This run uses the ASAP7 PDK with modified .lib files. The gates' delay, capacitance and power values were changed, so the results differ from those of the original ASAP7. The other PDK files (.lef, .gds, wire RC) are unchanged.

File: config.mk
export PLATFORM = asap7
export DESIGN_NAME = md_sixbutton_encoder
export DESIGN_NICKNAME = d
export VERILOG_FILES = /design/src/rtl/md_sixbutton_encoder.sv
export SDC_FILE = /design/constraint.sdc
export NUM_CORES = 1
export LEC_CHECK = 0
export BC_NLDM_LIB_FILES = /design/modified/asap7sc7p5t_AO_RVT_FF_nldm_211120.lib /design/modified/asap7sc7p5t_INVBUF_RVT_FF_nldm_220122.lib /design/modified/asap7sc7p5t_OA_RVT_FF_nldm_211120.lib /design/modified/asap7sc7p5t_SIMPLE_RVT_FF_nldm_211120.lib /design/modified/asap7sc7p5t_SEQ_RVT_FF_nldm_220123.lib
export CAP_MARGIN = 20
export CORE_MARGIN = 1
export CORE_UTILIZATION = 50
export CORNER = BC
export DETAILED_ROUTE_END_ITERATION = 12
export DONT_BUFFER_PORTS = 1
export PLACE_DENSITY = 0.68
export REMOVE_ABC_BUFFERS = 1
export SKIP_CTS_REPAIR_TIMING = 1
export SYNTH_ARGS = -nofsm -noshare
export SYNTH_HDL_FRONTEND = slang
export SYNTH_SLANG_ARGS = --single-unit
File: constraint.sdc
# times in ps, capacitances in fF
create_clock -name clk -period 440 [get_ports clk]
set_input_delay 66 -clock clk [delete_from_list [all_inputs] [get_ports clk]]
set_output_delay 66 -clock clk [all_outputs]
set_load 1 [all_outputs]
File: src/rtl/md_sixbutton_encoder.sv
// Mega Drive six-button pad encoder: follows console TH (p7) and multiplexes
// twelve active-low buttons onto DB9 pins 1,2,3,4,6,9 using the TH-cycle protocol.
module md_sixbutton_encoder #(
  parameter int unsigned TIMEOUT_CYCLES = 30000
) (
  input  logic clk,
  input  logic rst,
  input  logic p7,
  input  logic up,
  input  logic dw,
  input  logic lf,
  input  logic rg,
  input  logic a,
  input  logic b,
  input  logic c,
  input  logic st,
  input  logic x,
  input  logic y,
  input  logic z,
  input  logic md,
  output logic p1,
  output logic p2,
  output logic p3,
  output logic p4,
  output logic p6,
  output logic p9
);

  localparam int unsigned TW = $clog2(TIMEOUT_CYCLES + 1);

  typedef enum logic [2:0] {
    CYC0 = 3'd0,
    CYC1 = 3'd1,
    CYC2 = 3'd2,
    CYC3 = 3'd3,
    CYC4 = 3'd4,
    CYC5 = 3'd5
  } cyc_t;

  cyc_t          state;
  cyc_t          state_nxt;
  logic          th_s1;
  logic          th_s2;
  logic          th_dly;
  logic          th_rise;
  logic          th_edge;
  logic          timeout;
  logic [TW-1:0] timer;
  logic [TW-1:0] timer_nxt;

  // TH synchronizer plus delayed copy for edge detection; idle level is high
  always_ff @(posedge clk or posedge rst) begin
    if (rst) begin
      th_s1  <= 1'b1;
      th_s2  <= 1'b1;
      th_dly <= 1'b1;
    end else begin
      th_s1  <= p7;
      th_s2  <= th_s1;
      th_dly <= th_s2;
    end
  end

  assign th_rise = th_s2 & ~th_dly;
  assign th_edge = th_s2 ^ th_dly;
  // An edge in the same cycle as expiry wins over the timeout
  assign timeout = ~th_edge && (timer == TW'(TIMEOUT_CYCLES - 1));

  // Idle timer: restarts on any TH edge, parks at TIMEOUT_CYCLES until the next one
  always_comb begin
    timer_nxt = timer;
    if (th_edge) begin
      timer_nxt = '0;
    end else if (timer != TW'(TIMEOUT_CYCLES)) begin
      timer_nxt = timer + TW'(1);
    end
  end

  always_ff @(posedge clk or posedge rst) begin
    if (rst) begin
      timer <= '0;
    end else begin
      timer <= timer_nxt;
    end
  end

  always_ff @(posedge clk or posedge rst) begin
    if (rst) begin
      state <= CYC0;
    end else begin
      state <= state_nxt;
    end
  end

  // TH-cycle position: advance on each rising edge, saturate at 5, clear on timeout
  always_comb begin
    state_nxt = state;
    if (th_rise) begin
      case (state)
        CYC0:    state_nxt = CYC1;
        CYC1:    state_nxt = CYC2;
        CYC2:    state_nxt = CYC3;
        CYC3:    state_nxt = CYC4;
        CYC4:    state_nxt = CYC5;
        CYC5:    state_nxt = CYC5;
        default: state_nxt = CYC0;
      endcase
    end else if (timeout) begin
      state_nxt = CYC0;
    end
  end

  // Pin mux keys off raw p7 so group switching has no clock latency
  always_comb begin
    {p1, p2, p3, p4} = {up, dw, lf, rg};
    p6 = b;
    p9 = c;
    if (p7) begin
      if (state == CYC4) begin
        {p1, p2, p3, p4} = {z, y, x, md};
      end
    end else begin
      p6 = a;
      p9 = st;
      case (state)
        CYC3:    {p1, p2, p3, p4} = 4'b0000;
        CYC4:    {p1, p2, p3, p4} = 4'b1111;
        default: {p1, p2, p3, p4} = {up, dw, 2'b00};
      endcase
    end
  end

endmodule

File: asap7_excerpts/config.mk
# Some lines of asap7/config.mk
# A value set with ?= is a default, which the design's own settings replace.
export DONT_USE_CELLS          = *x1p*_ASAP7* *xp*_ASAP7*
export DONT_USE_CELLS          += SDF* ICG*
export IO_PLACER_H             ?= M4
export IO_PLACER_V             ?= M5
export MIN_ROUTING_LAYER       ?= M2
export MIN_CLK_ROUTING_LAYER   ?= M4
export MAX_ROUTING_LAYER       ?= M7
File: asap7_excerpts/tech.lef
# Some lines of asap7/lef/asap7_tech_1x_201209.lef
LAYER M2
  TYPE ROUTING ;
  DIRECTION HORIZONTAL ;
  WIDTH 0.018 ;
  PITCH 0.045 0.036 ;
END M2
LAYER M3
  TYPE ROUTING ;
  DIRECTION VERTICAL ;
  PITCH 0.036 ;
  WIDTH 0.018 ;
END M3
LAYER M4
  TYPE ROUTING ;
  DIRECTION HORIZONTAL ;
  PITCH 0.048 ;
  WIDTH 0.024 ;
END M4
LAYER M5
  TYPE ROUTING ;
  DIRECTION VERTICAL ;
  PITCH 0.048 ;
  WIDTH 0.024 ;
END M5
LAYER M6
  TYPE ROUTING ;
  DIRECTION HORIZONTAL ;
  PITCH 0.064 ;
  WIDTH 0.032 ;
END M6
LAYER M7
  TYPE ROUTING ;
  DIRECTION VERTICAL ;
  PITCH 0.064 ;
  WIDTH 0.032 ;
  TYPE ROUTING ;
  DIRECTION VERTICAL ;
END M7
# Some lines of asap7/lef/asap7sc7p5t_28_R_1x_220121a.lef
SITE asap7sc7p5t
  CLASS CORE ;
  SIZE 0.054 BY 0.270 ;
END asap7sc7p5t
File: asap7_excerpts/setRC.tcl
# Some lines of asap7/setRC.tcl
# kohm/um and fF/um, for estimates until the routed wires are extracted.
set_layer_rc -layer M2 -resistance 4.62311E-02 -capacitance 1.84542E-01
set_layer_rc -layer M3 -resistance 3.63251E-02 -capacitance 1.53955E-01
set_layer_rc -layer M4 -resistance 2.03083E-02 -capacitance 1.89434E-01
set_layer_rc -layer M5 -resistance 1.93005E-02 -capacitance 1.71593E-01
set_layer_rc -layer M6 -resistance 1.18619E-02 -capacitance 1.76146E-01
set_layer_rc -layer M7 -resistance 1.25311E-02 -capacitance 1.47030E-01
set_wire_rc -signal -resistance 3.23151E-02 -capacitance 1.73323E-01
set_wire_rc -clock -resistance 5.13971E-02 -capacitance 1.44549E-01
File: asap7_excerpts/modified/cells.lib
/* Modified .lib (not the original ASAP7 values) */
/* Excerpt of the modified library that the flow read. It holds, for a selection of cell families,
   the type with the most total area after synthesis of run 1. It also covers part of the worst
   setup path after layout of run 1. Delay tables are given for some arcs of that path, cut to the
   rows and columns near its slews and loads. Of an arc's conditions, only those that set its delay
   on the path are kept. The other tables are samples, cut to their first index points. All files
   have the units and conditions of the first. Other cells, attributes and tables are omitted. */
/* /design/modified/asap7sc7p5t_AO_RVT_FF_nldm_211120.lib (modified) */
library (asap7sc7p5t_AO_RVT_FF_nldm_211120) {
  delay_model : table_lookup;
  capacitive_load_unit (1,ff);
  leakage_power_unit : "1pW";
  time_unit : "1ps";
  voltage_unit : "1V";
  input_threshold_pct_fall : 50;
  input_threshold_pct_rise : 50;
  nom_voltage : 0.77;
  output_threshold_pct_fall : 50;
  output_threshold_pct_rise : 50;
  slew_lower_threshold_pct_fall : 10;
  slew_lower_threshold_pct_rise : 10;
  slew_upper_threshold_pct_fall : 90;
  slew_upper_threshold_pct_rise : 90;
  lu_table_template (delay_template_7x7_x1) {
    variable_1 : input_net_transition;
    variable_2 : total_output_net_capacitance;
  }
  power_lut_template (power_template_7x7_x1) {
    variable_1 : input_transition_time;
    variable_2 : total_output_net_capacitance;
  }
  cell (AO21x1_ASAP7_75t_R) {
    area : 0.08748;
    leakage_power () {
      value : 111.541;
    }
    pin (Y) {
      direction : output;
      function : "(A1 * A2) + (B)";
      max_capacitance : 46.08;
      timing () {
        related_pin : "A1";
        timing_sense : positive_unate;
        timing_type : combinational;
        cell_rise (delay_template_7x7_x1) {
          index_1 ("5, 10");
          index_2 ("0.72, 1.44");
          values ( \
            "17.843, 21.1346", \
            "19.1135, 22.4105" \
          );
        }
      }
      internal_power () {
        related_pin : "B";
        when : "(!A1 * !A2)";
        rise_power (power_template_7x7_x1) {
          index_1 ("5, 10, 20");
          index_2 ("0.72, 1.44");
          values ( \
            "0.0934222, 0.0978173", \
            "0.0889365, 0.092553", \
            "0.08631, 0.0895883" \
          );
        }
      }
    }
    pin (A1) {
      direction : input;
      capacitance : 0.539407;
    }
    pin (A2) {
      direction : input;
      capacitance : 0.551731;
    }
    pin (B) {
      direction : input;
      capacitance : 0.551983;
    }
  }
}
/* /design/modified/asap7sc7p5t_INVBUF_RVT_FF_nldm_220122.lib (modified) */
library (asap7sc7p5t_INVBUF_RVT_FF_nldm_211120) {
  lu_table_template (delay_template_7x7_x1) {
    variable_1 : input_net_transition;
    variable_2 : total_output_net_capacitance;
  }
  cell (BUFx2_ASAP7_75t_R) {
    area : 0.0729;
    leakage_power () {
      value : 88.7182;
    }
    pin (Y) {
      direction : output;
      function : "A";
      max_capacitance : 92.16;
      timing () {
        related_pin : "A";
        timing_sense : positive_unate;
        timing_type : combinational;
        cell_rise (delay_template_7x7_x1) {
          index_1 ("5, 10, 20");
          index_2 ("1.44, 2.88");
          values ( \
            "18.7362, 22.1129", \
            "20.9875, 24.3556", \
            "24.9772, 28.3243" \
          );
        }
      }
    }
    pin (A) {
      direction : input;
      capacitance : 0.611665;
    }
  }
  cell (INVx1_ASAP7_75t_R) {
    area : 0.04374;
    leakage_power () {
      value : 34.5732;
    }
    pin (Y) {
      direction : output;
      function : "!A";
      max_capacitance : 46.08;
      timing () {
        related_pin : "A";
        timing_sense : negative_unate;
        timing_type : combinational;
        cell_rise (delay_template_7x7_x1) {
          index_1 ("40, 80");
          index_2 ("1.44, 2.88, 5.76");
          values ( \
            "15.3862, 21.4407, 30.6086", \
            "20.7902, 28.861, 41.2033" \
          );
        }
      }
    }
    pin (A) {
      direction : input;
      capacitance : 0.533298;
    }
  }
}
/* /design/modified/asap7sc7p5t_OA_RVT_FF_nldm_211120.lib (modified) */
library (asap7sc7p5t_OA_RVT_FF_nldm_211120) {
  lu_table_template (delay_template_7x7_x1) {
    variable_1 : input_net_transition;
    variable_2 : total_output_net_capacitance;
  }
  cell (OA21x2_ASAP7_75t_R) {
    area : 0.10206;
    leakage_power () {
      value : 178.773;
    }
    pin (Y) {
      direction : output;
      function : "(A1 * B) + (A2 * B)";
      max_capacitance : 92.16;
    }
    pin (A1) {
      direction : input;
      capacitance : 0.575072;
    }
    pin (A2) {
      direction : input;
      capacitance : 0.603096;
    }
    pin (B) {
      direction : input;
      capacitance : 0.591779;
    }
  }
  cell (OA222x2_ASAP7_75t_R) {
    area : 0.17496;
    pin (Y) {
      direction : output;
      function : "(A1 * B1 * C1) + (A1 * B1 * C2) + (A1 * B2 * C1) + (A1 * B2 * C2) + (A2 * B1 * C1) + (A2 * B1 * C2) + (A2 * B2 * C1) + (A2 * B2 * C2)";
      max_capacitance : 92.16;
      timing () {
        related_pin : "B1";
        timing_sense : positive_unate;
        timing_type : combinational;
        when : "(A1 * A2 * !B2 * !C1 * C2)";
        cell_fall (delay_template_7x7_x1) {
          index_1 ("10, 20, 40");
          index_2 ("1.44, 2.88");
          values ( \
            "28.8923, 32.3906", \
            "32.7465, 36.2333", \
            "39.895, 43.4233" \
          );
        }
      }
    }
    pin (A1) {
      direction : input;
      capacitance : 0.607149;
    }
    pin (A2) {
      direction : input;
      capacitance : 0.566706;
    }
    pin (B1) {
      direction : input;
      capacitance : 0.565559;
    }
    pin (B2) {
      direction : input;
      capacitance : 0.523199;
    }
    pin (C1) {
      direction : input;
      capacitance : 0.568823;
    }
    pin (C2) {
      direction : input;
      capacitance : 0.537772;
    }
  }
}
/* /design/modified/asap7sc7p5t_SIMPLE_RVT_FF_nldm_211120.lib (modified) */
library (asap7sc7p5t_SIMPLE_RVT_FF_nldm_250407) {
  lu_table_template (delay_template_7x7) {
    variable_1 : input_net_transition;
    variable_2 : total_output_net_capacitance;
  }
  power_lut_template (power_template_7x7) {
    variable_1 : input_transition_time;
    variable_2 : total_output_net_capacitance;
  }
  cell (AND3x1_ASAP7_75t_R) {
    area : 0.08748;
    cell_leakage_power : 143.151;
    leakage_power () {
      value : 143.151;
    }
    pin (Y) {
      direction : output;
      function : "(A * B * C)";
      max_capacitance : 46.08;
      timing () {
        related_pin : "C";
        timing_sense : positive_unate;
        timing_type : combinational;
        cell_rise (delay_template_7x7) {
          index_1 ("10, 20, 40");
          index_2 ("0.72, 1.44, 2.88, 5.76");
          values ( \
            "32.2252, 36.9318, 44.9946, 59.4594", \
            "34.3947, 39.117, 47.2015, 61.6931", \
            "37.5208, 42.375, 50.5969, 65.3124" \
          );
        }
      }
      internal_power () {
        related_pin : "C";
        rise_power (power_template_7x7) {
          index_1 ("5, 10");
          index_2 ("0.72, 1.44, 2.88");
          values ( \
            "0.358504, 0.368239, 0.379988", \
            "0.347933, 0.357563, 0.369348" \
          );
        }
      }
    }
    pin (A) {
      direction : input;
      capacitance : 0.640256;
    }
    pin (B) {
      direction : input;
      capacitance : 0.600198;
    }
    pin (C) {
      direction : input;
      capacitance : 0.632509;
    }
  }
  cell (NAND2x1_ASAP7_75t_R) {
    area : 0.08748;
    cell_leakage_power : 138.013;
    leakage_power () {
      value : 138.013;
    }
    pin (Y) {
      direction : output;
      function : "(!A) + (!B)";
      max_capacitance : 46.08;
      timing () {
        related_pin : "B";
        timing_sense : negative_unate;
        timing_type : combinational;
        cell_fall (delay_template_7x7) {
          index_1 ("20, 40");
          index_2 ("0.72, 1.44, 2.88, 5.76");
          values ( \
            "7.677, 10.1578, 14.1003, 20.3748", \
            "9.19413, 12.5235, 17.7383, 25.876" \
          );
        }
      }
    }
    pin (A) {
      direction : input;
      capacitance : 1.07898;
    }
    pin (B) {
      direction : input;
      capacitance : 1.08055;
    }
  }
  cell (NOR2x1_ASAP7_75t_R) {
    area : 0.08748;
    cell_leakage_power : 59.6348;
    leakage_power () {
      value : 59.6348;
    }
    pin (Y) {
      direction : output;
      function : "(!A * !B)";
      max_capacitance : 46.08;
      timing () {
        related_pin : "A";
        timing_sense : negative_unate;
        timing_type : combinational;
        cell_rise (delay_template_7x7) {
          index_1 ("5, 10");
          index_2 ("0.72, 1.44, 2.88");
          values ( \
            "11.0517, 14.1287, 20.1469", \
            "13.0369, 16.2121, 22.2603" \
          );
        }
      }
    }
    pin (A) {
      direction : input;
      capacitance : 0.882446;
    }
    pin (B) {
      direction : input;
      capacitance : 0.894394;
    }
  }
  cell (OR3x1_ASAP7_75t_R) {
    area : 0.08748;
    cell_leakage_power : 123.771;
    leakage_power () {
      value : 123.771;
    }
    pin (Y) {
      direction : output;
      function : "(A) + (B) + (C)";
      max_capacitance : 46.08;
      timing () {
        related_pin : "A";
        timing_sense : positive_unate;
        timing_type : combinational;
        cell_rise (delay_template_7x7) {
          index_1 ("5, 10");
          index_2 ("0.72, 1.44, 2.88");
          values ( \
            "11.0839, 13.3934, 17.722", \
            "12.6453, 14.9577, 19.2947" \
          );
        }
      }
    }
    pin (A) {
      direction : input;
      capacitance : 0.660232;
    }
    pin (B) {
      direction : input;
      capacitance : 0.619319;
    }
    pin (C) {
      direction : input;
      capacitance : 0.652731;
    }
  }
  cell (TIEHIx1_ASAP7_75t_R) {
    area : 0.04374;
    cell_leakage_power : 0.890791;
    leakage_power () {
      value : 0.890791;
    }
    pin (H) {
      direction : output;
      function : "1";
    }
  }
  cell (XNOR2x2_ASAP7_75t_R) {
    area : 0.16038;
    cell_leakage_power : 233.091;
    leakage_power () {
      value : 233.091;
    }
    pin (Y) {
      direction : output;
      function : "(A * B) + (!A * !B)";
      max_capacitance : 92.16;
      timing () {
        related_pin : "A";
        timing_sense : non_unate;
        timing_type : combinational;
        cell_rise (delay_template_7x7) {
          index_1 ("5, 10, 20");
          index_2 ("1.44, 2.88");
          values ( \
            "19.9059, 22.0826", \
            "21.0151, 23.197", \
            "22.9564, 25.1355" \
          );
        }
      }
    }
    pin (A) {
      direction : input;
      capacitance : 1.12553;
    }
    pin (B) {
      direction : input;
      capacitance : 1.05491;
    }
  }
}
/* /design/modified/asap7sc7p5t_SEQ_RVT_FF_nldm_220123.lib (modified) */
library (asap7sc7p5t_SEQ_RVT_FF_nldm_220123) {
  lu_table_template (delay_template_7x7) {
    variable_1 : input_net_transition;
    variable_2 : total_output_net_capacitance;
  }
  power_lut_template (passive_power_template_7x1) {
    variable_1 : input_transition_time;
  }
  cell (DFFASRHQNx1_ASAP7_75t_R) {
    area : 0.37908;
    leakage_power () {
      value : 301.26;
    }
    pin (QN) {
      direction : output;
      function : "IQN";
      max_capacitance : 46.08;
      timing () {
        related_pin : "CLK";
        timing_sense : non_unate;
        timing_type : rising_edge;
        cell_fall (delay_template_7x7) {
          index_1 ("10, 20, 40");
          index_2 ("1.44, 2.88, 5.76");
          values ( \
            "55.8306, 64.2317, 77.0401", \
            "59.5493, 67.9618, 80.7709", \
            "65.0645, 73.4648, 86.2843" \
          );
        }
      }
    }
    pin (CLK) {
      direction : input;
      capacitance : 0.372332;
      internal_power () {
        when : "(!D * !RESETN * !SETN * !QN)";
        rise_power (passive_power_template_7x1) {
          index_1 ("5, 10, 20");
          values ( \
            "0.324465, 0.31977, 0.315223" \
          );
        }
      }
    }
    pin (D) {
      direction : input;
      capacitance : 0.461337;
    }
    pin (RESETN) {
      direction : input;
      capacitance : 0.594153;
    }
    pin (SETN) {
      direction : input;
      capacitance : 0.8617;
    }
    ff (IQN,IQNN) {
      clear : "!SETN";
      clocked_on : "CLK";
      next_state : "!D";
      preset : "!RESETN";
    }
  }
}
# results with the modified .lib
; ---- Use of the excerpt's cells after synthesis of run 1
[synth_cell_usage]
columns = cell, count, total_area_um2
row1 = DFFASRHQNx1, 21, 7.961
row2 = AND3x1, 11, 0.962
row3 = AO21x1, 9, 0.787
row4 = INVx1, 16, 0.700
row5 = NAND2x1, 8, 0.700
row6 = OR3x1, 6, 0.525
row7 = OA21x2, 5, 0.510
row8 = NOR2x1, 4, 0.350
row9 = OA222x2, 2, 0.350
row10 = XNOR2x2, 2, 0.321
row11 = BUFx2, 2, 0.146
row12 = TIEHIx1, 1, 0.044
row13 = types not in the excerpt (18), 36, 4.447
row14 = total, 123, 17.802

; ---- Worst setup path after layout of run 1, arc by arc
; With extracted wires. A load is pins plus wire; the timer also models wire resistance, so a delay can differ from the table's value at that load.
[layout_path_start]
path_type = register to output
launch_clk_at_ps = 47.6
[layout_path_arcs]
columns = cell, arc, edge_in_out, input_wire_delay_ps, input_transition_ps, fanout, output_load_fF, arc_delay_ps
row1 = DFFASRHQNx1, CLK to QN, rise to fall, 0.0, 29.3, 6, 4.48, 77.2
row2 = INVx1, A to Y, fall to rise, 0.8, 48.9, 3, 2.03, 19.2
row3 = AND3x1, C to Y, rise to rise, 0.1, 24.0, 3, 2.59, 46.1
row4 = NAND2x1, B to Y, rise to fall, 0.3, 37.8, 4, 2.87, 17.2
row5 = OA222x2, B1 to Y, fall to fall, 0.1, 23.0, 1, 1.25, 33.3
[layout_path_end]
arrival_ps = 242.1
t_required_ps = 374.0
setup_slack_ps = 131.9

# results with the modified .lib
==> results of run 1 <==
## cells by family (layout without fill, tap and decap cells)
logic type / after synthesis / in the layout / synth area share (%)
and+or+nand+nor: 55 / 55 / 30.0
AOI/OAI and AO/OA: 23 / 23 / 16.3
DFF: 21 / 21 / 44.7
buffers and inverters: 20 / 21 / 6.06
xor gates and xnor gates: 3 / 3 / 2.70
other: 1 / 21 / 0.246
## layer usage
layer / share of wire (%) / vias to the layer above / GRT usage, % / wire [um]
M6: 0 / 0 / 0 / 0
M2: 39 / 634 / 13.4 / 108
M7: 0 / - / 0 / 0
M4: 7.1 / 18 / 1.91 / 20
M3: 49 / 54 / 11.6 / 137
M5: 4.6 / 0 / 2.66 / 13
M1: - / 450 / - / -
## registers in the layout, summed over array words and instances (netlist names)
name / count
th_dly: 1
timer: 15
th_s1: 1
th_s2: 1
state: 3
## worst max-delay path, stage by stage (launching register included)
cell and delay (ps):
DFFASRHQNx1 77, INVx1 19, AND3x1 46, NAND2x1 17
OA222x2 33
## metrics by stage
stage	cells	total power, uW	hold slack (ps)
6_report	186	140	10.3
4_1_cts	185	141	-1.97
5_1_grt	186	146	9.26
3_5_place_dp	181	109	39.0
2_1_floorplan	139	104	38.3
3_3_place_gp	181	108	38.7
## where the power goes
part / switching (uW) / total (uW) / leakage, uW / internal [uW]
clock network: 18.1 / 32.3 / 0.000222 / 14.2
registers: 12.0 / 66.8 / 0.00349 / 54.8
logic: 19.0 / 40.9 / 0.0108 / 21.9
total: 49.1 / 140 / 0.0145 / 90.9
## how the worst max path moves through the flow
stage,start,end,slack (ps),depth (start not counted)
finish,state[2],p1,132,4
global route,state[2],p1,120,4
CTS,state[2],p1,132,4
detailed placement,timer[0],timer[14],167,4
global placement,timer[0],timer[14],172,4
floorplan,timer[0],timer[14],179,4
## cell usage after synthesis
cell,n
XNOR2x2,2
OR2x2,2
OA222x2,2
OR4x1,3
AO21x1,9
AND4x1,1
OR3x4,1
DFFASRHQNx1,21
XOR2x2,1
AO32x1,1
NOR2x1,4
OR5x1,4
OA31x2,2
AND2x2,10
OR3x1,6
TIEHIx1,1
OA21x2,5
BUFx6f,1
BUFx2,2
INVx1,16
NOR3x2,1
AO31x2,1
NAND2x1,8
AND5x1,2
AND3x2,1
BUFx3,1
AND3x1,11
AND4x2,1
OAI21x1,2
AO211x2,1
## final cells by class
type,count,area [um^2],share of cell area (%)
Clock buffer,4,0.335,1.68
Inverter,16,0.700,3.51
Multi-Input combinational cell,81,8.72,43.7
Sequential cell,21,7.96,39.9
Tap cell,42,1.22,6.14
Tie cell,21,0.919,4.61
Timing Repair Buffer,1,0.0729,0.366
==> impl_metrics.py, run 1 <==
metrics = {
    "sta": {
        "finalHoldViolCount": 0,
        "finClkSkew_ps": 4.84,
        "period_share_pct": 70.0,
        "slew_headroom_pct": 68.2,
        "setup_ws_ps": 132,
        "tightest_slew_ps": 102,
        "timing.fmax_mhz": 3250,
        "finalCriticalPeriod_ps": 308,
        "rsz0062_at_grt": "false",
        "setup_viol": 0,
        "setup_tns_ps": 0,
        "slew_viol_final": 0,
    },
    "placement": {
        "port_buffers": 0,
        "hpwl_um": 217,
        "place_area_um2": 19.5,
        "dp_slack_ps": 167,
        "gp_congestion": 0.512,
    },
    "critical_path": {
        "worstPathArrival_ps": 242,
        "critical_path.endpoint_type": "output port",
        "worstSetupPathType": "flip-flop to output port",
        "r2r_end": "timer[14]",
        "path_max_fanout": 6,
        "start_kind": "flip-flop",
        "rrSetupSlack_ps": 163,
        "reg2regPathDepth": 4,
        "r2r_start": "timer[0]",
        "critPathRequiredTime_ps": 374,
    },
    "detailed_routing": {
        "vias_per_cell": 6.22,
        "wl_per_cell_um": 1.51,
        "routed_wl_um": 280,
        "first_pass_iters": 2,
        "drt_iter0_markers": 43,
        "drcViolationCount": 0,
        "drtAntennaViolNets": 0,
        "dr_total_vias": 1156,
    },
    "pwr": {
        "power_density_nw_per_um2": 7020,
        "vdd_drop_max_mv": 1.62,
        "power_leakage_uw": 0.0145,
    },
    "cts": {
        "cts_root_buf": "BUFx2",
        "cts_buffers": 3,
        "cts.sinks": 21,
        "cts_tree": "built",
        "cts_htree_levels": 1,
        "clkLatencyLatePin_ps": 50,
        "cts.clk_slew.worst_paths_ps": 33,
        "cts_buffer_depth": 2,
    },
    "floorplanning": {
        "row_count": 21,
        "initial_core_util_pct": 52.9,
        "core_um2": 33.7,
        "die_y_um": 7.97,
        "ios": 21,
        "die_w_um": 7.97,
        "die_area_um2": 63.5,
    },
    "cells_and_area": {
        "drive_above_1_share_pct": 24.3,
        "nFillCells": 180,
        "insertedDiodeCount": 0,
        "post-route-util_pct": 59.2,
        "fin_area_um2": 19.9,
        "final_cell_mix": "21 x DFFASRHQNx1, 21 x TIEHIx1, 16 x INVx1, 11 x AND3x1, 10 x AND2x2",
        "nets": 160,
        "syn2layout_area_growth_pct": 12.0,
    },
    "outcome": {
        "status": "complete, no violations",
    },
    "yosys": {
        "avgSynthCellArea_um2": 0.145,
        "synth.distinct_cells": 30,
        "yosysTopAreaCellShare_pct": 44.7,
        "ys_ff_latch": 21,
        "syn_inst": 123,
        "ys_top_cells_by_area": "DFFASRHQNx1 45%, AND3x1 5.4%, AND2x2 4.9%",
        "yosysTopAreaCell": "DFFASRHQNx1",
        "ys_seq_area_share_pct": 44.7,
        "syn_area_um2": 17.8,
        "ys_warn_count": 1,
    },
    "global_route": {
        "grt_pass1_vias": 1108,
        "grt_start_max_net_pins": 22,
        "gr-usage-all-layers_pct": 5.98,
        "grt_overflow": 0,
        "grt_pass1_wl_um": 471,
    },
    "min_path": {
        "min_path_type": "input pin to asynchronous set/reset pin",
    },
    "job": {
        "max_cap_viol_count": 0,
    },
}
Note: power is estimated with default switching activity, not from simulation.
==> run 2: changes to the inputs <==
--- a/config.mk
+++ b/config.mk
@@ -5,6 +5,7 @@
 export SDC_FILE = /design/constraint.sdc
 export NUM_CORES = 1
 export LEC_CHECK = 0
+export ABC_AREA = 1
 export BC_NLDM_LIB_FILES = /design/modified/asap7sc7p5t_AO_RVT_FF_nldm_211120.lib /design/modified/asap7sc7p5t_INVBUF_RVT_FF_nldm_220122.lib /design/modified/asap7sc7p5t_OA_RVT_FF_nldm_211120.lib /design/modified/asap7sc7p5t_SIMPLE_RVT_FF_nldm_211120.lib /design/modified/asap7sc7p5t_SEQ_RVT_FF_nldm_220123.lib
 export CAP_MARGIN = 20
 export CORE_MARGIN = 1
@@ -12,7 +13,7 @@
 export CORNER = BC
 export DETAILED_ROUTE_END_ITERATION = 12
 export DONT_BUFFER_PORTS = 1
-export PLACE_DENSITY = 0.68
+export PLACE_DENSITY = 0.7
 export REMOVE_ABC_BUFFERS = 1
 export SKIP_CTS_REPAIR_TIMING = 1
 export SYNTH_ARGS = -nofsm -noshare
==> constraint.sdc (replaced) <==
# times in ps, capacitances in fF
create_clock -name clk -period 260 [get_ports clk]
set_input_delay 39 -clock clk [delete_from_list [all_inputs] [get_ports clk]]
set_output_delay 39 -clock clk [all_outputs]
set_load 1 [all_outputs]
# results with the modified .lib
==> run 2 against run 1 <==
Effect of this change:
- the run now ends with setup timing unresolved
- sequential share of layout area shrank 7.9 points
- total power grew 93%
- core utilization grew 2.6 points
- critical endpoint is now p2
- via count grew 18%
- die area grew 15%
- combinational power grew to 2.7 times the previous value
- flip-flop and latch count is the same
- clock power grew 59%
- synthesized cell count grew 41%
- critical path depth grew 3
- worst setup slack lost 140 ps
==> impl_metrics.py, run 2 <==
metrics = {
    "outcome": {
        "status": "complete, but fails checks",
        "violations": "setup timing",
    },
    "cts": {
        "cts.sinks": 21,
        "cts_root_buf": "BUFx2",
        "cts_buffer_depth": 2,
        "cts_tree": "built",
        "cts_buffers": 3,
        "clkLatencyLatePin_ps": 51,
        "cts.clk_slew.worst_paths_ps": 34,
        "cts_htree_levels": 1,
    },
    "placement": {
        "port_buffers": 0,
        "gp_congestion": 0.525,
        "hpwl_um": 272,
        "place_area_um2": 23.8,
        "dp_slack_ps": 30.9,
    },
    "cells_and_area": {
        "largest_register": "timer",
        "largest_reg_flops": 15,
        "drive_above_1_share_pct": 19.7,
        "syn2layout_area_growth_pct": 16.5,
        "fin_area_um2": 24.8,
        "top_regs": "timer x15, state x3",
        "nets": 224,
        "final_common_cell": "INVx1",
        "insertedDiodeCount": 0,
        "final_cell_mix": "39 x INVx1, 34 x NAND2x1, 21 x DFFASRHQNx1, 21 x TIEHIx1, 16 x OAI21x1",
    },
    "yosys": {
        "avgSynthCellArea_um2": 0.123,
        "ys_top_cells_by_area": "DFFASRHQNx1 37%, NAND2x1 14%, OAI21x1 8.7%",
        "yosysTopAreaCellShare_pct": 37.3,
        "ys_warn_count": 1,
        "syn_inst": 173,
        "syn_area_um2": 21.3,
        "ys_ff_latch": 21,
        "ys.flop_type": "DFFASRHQNx1",
        "yosysTopAreaCell": "DFFASRHQNx1",
        "yosysMostFrequentCell": "INVx1",
        "ys_seq_area_share_pct": 37.3,
        "synthArstFlopShare_pct": 100,
        "synth.distinct_cells": 21,
        "ys_top_cells_by_count": "41 x INVx1, 35 x NAND2x1, 21 x DFFASRHQNx1, 16 x OAI21x1, 12 x NOR2x1",
    },
    "critical_path": {
        "max_stage_delay_ps": 75,
        "crit_family": "flip-flops",
        "path_max_fanout": 4,
        "crit_chain": "NAND2x1, INVx2, NAND2x2, BUFx3, NAND2x1, INVx1, AO21x1",
        "critPathRequiredTime_ps": 221,
        "cp_num_buf_inv": 3,
        "start_kind": "flip-flop",
        "reg2regPathDepth": 6,
        "critical_path.endpoint_type": "output port",
        "cp_common_cell": "NAND2x1",
        "cp_num_cells": 7,
        "worstPathArrival_ps": 234,
        "worstSetupPathType": "flip-flop to output port",
        "slowest_stage": "DFFASRHQNx1",
    },
    "floorplanning": {
        "die_w_um": 8.53,
        "row_count": 23,
        "core_um2": 40.2,
        "die_y_um": 8.53,
        "die_area_um2": 72.8,
        "initial_core_util_pct": 53.0,
        "ios": 21,
    },
    "detailed_routing": {
        "drcViolationCount": 0,
        "wl_per_cell_um": 1.34,
        "drt_iter0_markers": 26,
        "first_pass_iters": 2,
        "routed_wl_um": 340,
        "vias_per_cell": 5.38,
        "drtAntennaViolNets": 0,
        "dr_total_vias": 1366,
    },
    "global_route": {
        "grt_pass1_wl_um": 574,
        "grt_pass1_vias": 1300,
        "grt_start_max_net_pins": 22,
        "gr-usage-all-layers_pct": 6.34,
        "grt_overflow": 0,
    },
    "pwr": {
        "power_density_nw_per_um2": 10900,
        "vdd_drop_max_mv": 2.61,
        "power_leakage_uw": 0.0185,
    },
    "sta": {
        "worst_hold_slack_ps": 0.719,
        "finalHoldViolCount": 0,
        "setup_viol": 4,
        "slew_headroom_pct": 66.5,
        "finalCriticalPeriod_ps": 273,
        "slew_viol_final": 0,
        "finClkSkew_ps": 3.47,
        "setup_ws_ps": -13.0,
        "timing.fmax_mhz": 3660,
        "period_share_pct": 105,
        "tightest_slew_ps": 107,
        "rsz0062_at_grt": "true",
    },
    "min_path": {
        "min_path_type": "input pin to asynchronous set/reset pin",
    },
    "job": {
        "max_cap_viol_count": 0,
    },
}
run 2: cell count changes after synthesis, moves of 8 or more:
| cell | change |
|---|---|
| NAND2x1 | +27 |
| INVx1 | +25 |
| AND3x1 | -10 |
| NAND3x1 | +8 |
| OAI21x1 | +14 |
| AND2x2 | -10 |
| NOR2x1 | +8 |
run 2: logic make-up after synthesis:
kind of cell / after synthesis / synth area share, %
compound gates: 32 / 16.3
xor+xnor: 3 / 2.32
buf+inv: 45 / 9.64
flops: 21 / 37.3
other cells: 1 / 0.205
simple gates: 71 / 34.2
run 2: routing by layer:
layer	vias up	global-route usage [%]	wire length (um)
M7	-	0	0
M3	55	12.3	167
M2	725	14.5	137
M5	0	2.60	15
M6	0	0	0
M1	566	-	-
M4	20	1.71	20
run 2: power by group:
part | switching, uW | internal, uW
clock | 34.0 | 17.2
sequential | 14.2 | 92.8
combinational | 67.3 | 44.6
run 2: per-stage QoR:
step | power (uW) | std cells | utilization (%) | setup TNS [ps]
final | 270 | 254 | 61.7 | -46.8
after global routing | 281 | 254 | 61.7 | -86.4
after CTS | 251 | 246 | 59.9 | -107
after detailed placement | 201 | 242 | 59.2 | 0
after global placement | 199 | 242 | 59.2 | 0
after floorplan | 187 | 193 | - | 0
run 2: worst paths after layout:
kind / start / endpoint / slack, ps
worst min-delay path: rst / timer[3] / 0.7
worst min register to register: th_s1 / th_s2 / 40
worst max register to register: timer[2] / timer[10] / 25
max in group asynchronous: rst / th_s2 / 201
worst max-delay path: state[1] / p2 / -13
min in group clk: p7 / th_s1 / 20
run 2: area by class of cell:
cell class,count,area [um^2]
fillers,236,15.4
clock inverters,1,0.0875
multi-input cells,106,11.3
inverters,45,2.08
clock buffers,3,0.219
flip-flops and latches,21,7.96
well taps,46,1.34
repair buffers,11,0.904
tie cells,21,0.919
==> run 3: changes to the inputs <==
--- a/config.mk
+++ b/config.mk
@@ -6,14 +6,14 @@
 export NUM_CORES = 1
 export LEC_CHECK = 0
 export ABC_AREA = 1
+export ABC_CLOCK_PERIOD_IN_PS = 260
 export BC_NLDM_LIB_FILES = /design/modified/asap7sc7p5t_AO_RVT_FF_nldm_211120.lib /design/modified/asap7sc7p5t_INVBUF_RVT_FF_nldm_220122.lib /design/modified/asap7sc7p5t_OA_RVT_FF_nldm_211120.lib /design/modified/asap7sc7p5t_SIMPLE_RVT_FF_nldm_211120.lib /design/modified/asap7sc7p5t_SEQ_RVT_FF_nldm_220123.lib
 export CAP_MARGIN = 20
 export CORE_MARGIN = 1
-export CORE_UTILIZATION = 50
+export CORE_UTILIZATION = 43
 export CORNER = BC
 export DETAILED_ROUTE_END_ITERATION = 12
 export DONT_BUFFER_PORTS = 1
-export PLACE_DENSITY = 0.7
 export REMOVE_ABC_BUFFERS = 1
 export SKIP_CTS_REPAIR_TIMING = 1
 export SYNTH_ARGS = -nofsm -noshare
# results with the modified .lib
==> run 3 against run 2 <==
Effect of this change:
- final area up 2.3%
- via count grew 4.8%
- the run still ends with setup timing unresolved
- sequential share of layout area decreased by 0.73 points
- highest routed layer unchanged
==> impl_metrics.py, run 3 (same netlist as run 2, synthesis figures left out) <==
metrics = {
    "outcome": {
        "status": "complete, but fails checks",
        "violations": "setup timing",
    },
    "cts": {
        "cts_tree": "built",
        "cts.clk_slew.worst_paths_ps": 34,
        "cts_root_buf": "BUFx2",
        "cts_buffers": 3,
        "clkLatencyLatePin_ps": 50,
        "cts.sinks": 21,
        "cts_htree_levels": 1,
        "cts_buffer_depth": 2,
    },
    "detailed_routing": {
        "vias_per_cell": 5.44,
        "dr_total_vias": 1432,
        "drtAntennaViolNets": 0,
        "first_pass_iters": 2,
        "drt_iter0_markers": 25,
        "wl_per_cell_um": 1.36,
        "routed_wl_um": 357,
        "drcViolationCount": 0,
    },
    "placement": {
        "dp.cells": 245,
        "place_area_um2": 23.8,
        "port_buffers": 0,
        "gp_congestion": 0.535,
        "dp_slack_ps": 28.7,
        "hpwl_um": 276,
    },
    "pwr": {
        "clkPwrFrac_pct": 19.2,
        "sequentialPowerShare_pct": 35.8,
        "power_leakage_uw": 0.0189,
        "p_sw_share_pct": 40.3,
        "power_density_nw_per_um2": 11700,
        "p_sw_uw": 120,
        "vdd_drop_max_mv": 2.32,
        "combinationalPowerShare_pct": 45.0,
        "p_int_uw": 178,
    },
    "cells_and_area": {
        "nets": 229,
        "final_common_cell": "INVx1",
        "largest_reg_flops": 15,
        "largest_register": "timer",
        "final_cells": 263,
        "insertedDiodeCount": 0,
        "drive_above_1_share_pct": 21.6,
        "fin_area_um2": 25.4,
        "syn2layout_area_growth_pct": 19.2,
        "nFillCells": 259,
        "top_regs": "timer x15, state x3",
        "final_cell_mix": "39 x INVx1, 34 x NAND2x1, 21 x DFFASRHQNx1, 21 x TIEHIx1, 16 x OAI21x1",
        "post-route-util_pct": 54.1,
    },
    "global_route": {
        "grt_pass1_vias": 1352,
        "grt_start_max_net_pins": 22,
        "grt_pass1_wl_um": 577,
        "grt_overflow": 0,
        "gr-usage-all-layers_pct": 5.69,
    },
    "sta": {
        "slew_headroom_pct": 65.4,
        "rsz0062_at_grt": "true",
        "finalHoldViolCount": 0,
        "finalCriticalPeriod_ps": 271,
        "period_share_pct": 104,
        "setup_viol": 4,
        "setup_ws_ps": -10.9,
        "slew_viol_final": 0,
        "timing.fmax_mhz": 3690,
        "tightest_slew_ps": 111,
        "worst_hold_slack_ps": 4.03,
        "finClkSkew_ps": 3.38,
    },
    "floorplanning": {
        "row_count": 25,
        "die_area_um2": 81.8,
        "die_w_um": 9.04,
        "die_y_um": 9.04,
        "core_um2": 47.0,
        "initial_core_util_pct": 45.4,
        "ios": 21,
    },
    "critical_path": {
        "start_kind": "flip-flop",
        "critical_path.endpoint_type": "output port",
        "crit_chain": "NAND2x1, INVx2, NAND2x2, BUFx3, NAND2x1, INVx1, AO21x1",
        "reg2regPathDepth": 6,
        "r2r_start": "timer[2]",
        "worstSetupPathType": "flip-flop to output port",
        "path_max_fanout": 4,
        "max_stage_delay_ps": 77,
        "critPathRequiredTime_ps": 221,
        "r2r_end": "timer[10]",
        "rrSetupSlack_ps": 22,
        "cp_common_cell": "NAND2x1",
        "slowest_stage": "DFFASRHQNx1",
        "worstPathArrival_ps": 232,
    },
    "min_path": {
        "min_path_type": "input pin to asynchronous set/reset pin",
    },
    "job": {
        "max_cap_viol_count": 0,
    },
}
-- run 3: cell count changes in the layout (fill, tap and decap cells not counted) --
cell / change
BUFx3: +5
BUFx4f: +1
INVx4: -1
-- run 3: final cells by class --
class	count	area (um^2)	area share (%)
Clock buffer	4	0.335	1.32
Inverter	45	2.08	8.20
Multi-Input combinational cell	106	11.3	44.6
Sequential cell	21	7.96	31.3
Tap cell	50	1.46	5.73
Tie cell	21	0.919	3.61
Timing Repair Buffer	16	1.34	5.28
-- run 3: metal layers --
metal | wire [um] | vias up | GRT usage [%]
M6 | 0 | 0 | 0
M2 | 139 | 796 | 12.1
M7 | 0 | - | 0
M1 | - | 575 | -
M4 | 29 | 3 | 2.40
M5 | 5 | 0 | 1.80
M3 | 182 | 58 | 11.5
-- run 3: worst max path at each step --
stage              from        end
3_5_place_dp   timer[2]  timer[10]
5_1_grt        state[0]         p1
3_3_place_gp   timer[2]  timer[10]
4_1_cts        state[0]         p2
6_report       state[0]         p2
2_1_floorplan  timer[0]  timer[10]
-- run 3: stage by stage --
| stage | TNS (ps) | power (uW) |
|---|---|---|
| finish | -34.1 | 298 |
| global placement | 0 | 195 |
| global route | -67.5 | 309 |
| detailed placement | 0 | 198 |
| CTS | -128 | 255 |
| floorplan | 0 | 187 |
-- run 3: power by group through the flow --
stage	Clock, uW	Combinational, uW	Sequential, uW
2_1_floorplan	0	75.6	112
3_3_place_gp	0	83.1	112
3_5_place_dp	0	85.4	113
4_1_cts	59.0	85.6	110
5_1_grt	61.5	141	107
6_report	57.1	134	107
-- run 3: worst max-delay path: cells and delay by family, from the launching register on --
| family | cells | cell delay (ps) |
|---|---|---|
| DFF | 1 | 77 |
| and+or+nand+nor | 3 | 43 |
| buffers and inverters | 3 | 40 |
| AOI/OAI and AO/OA | 1 | 21 |
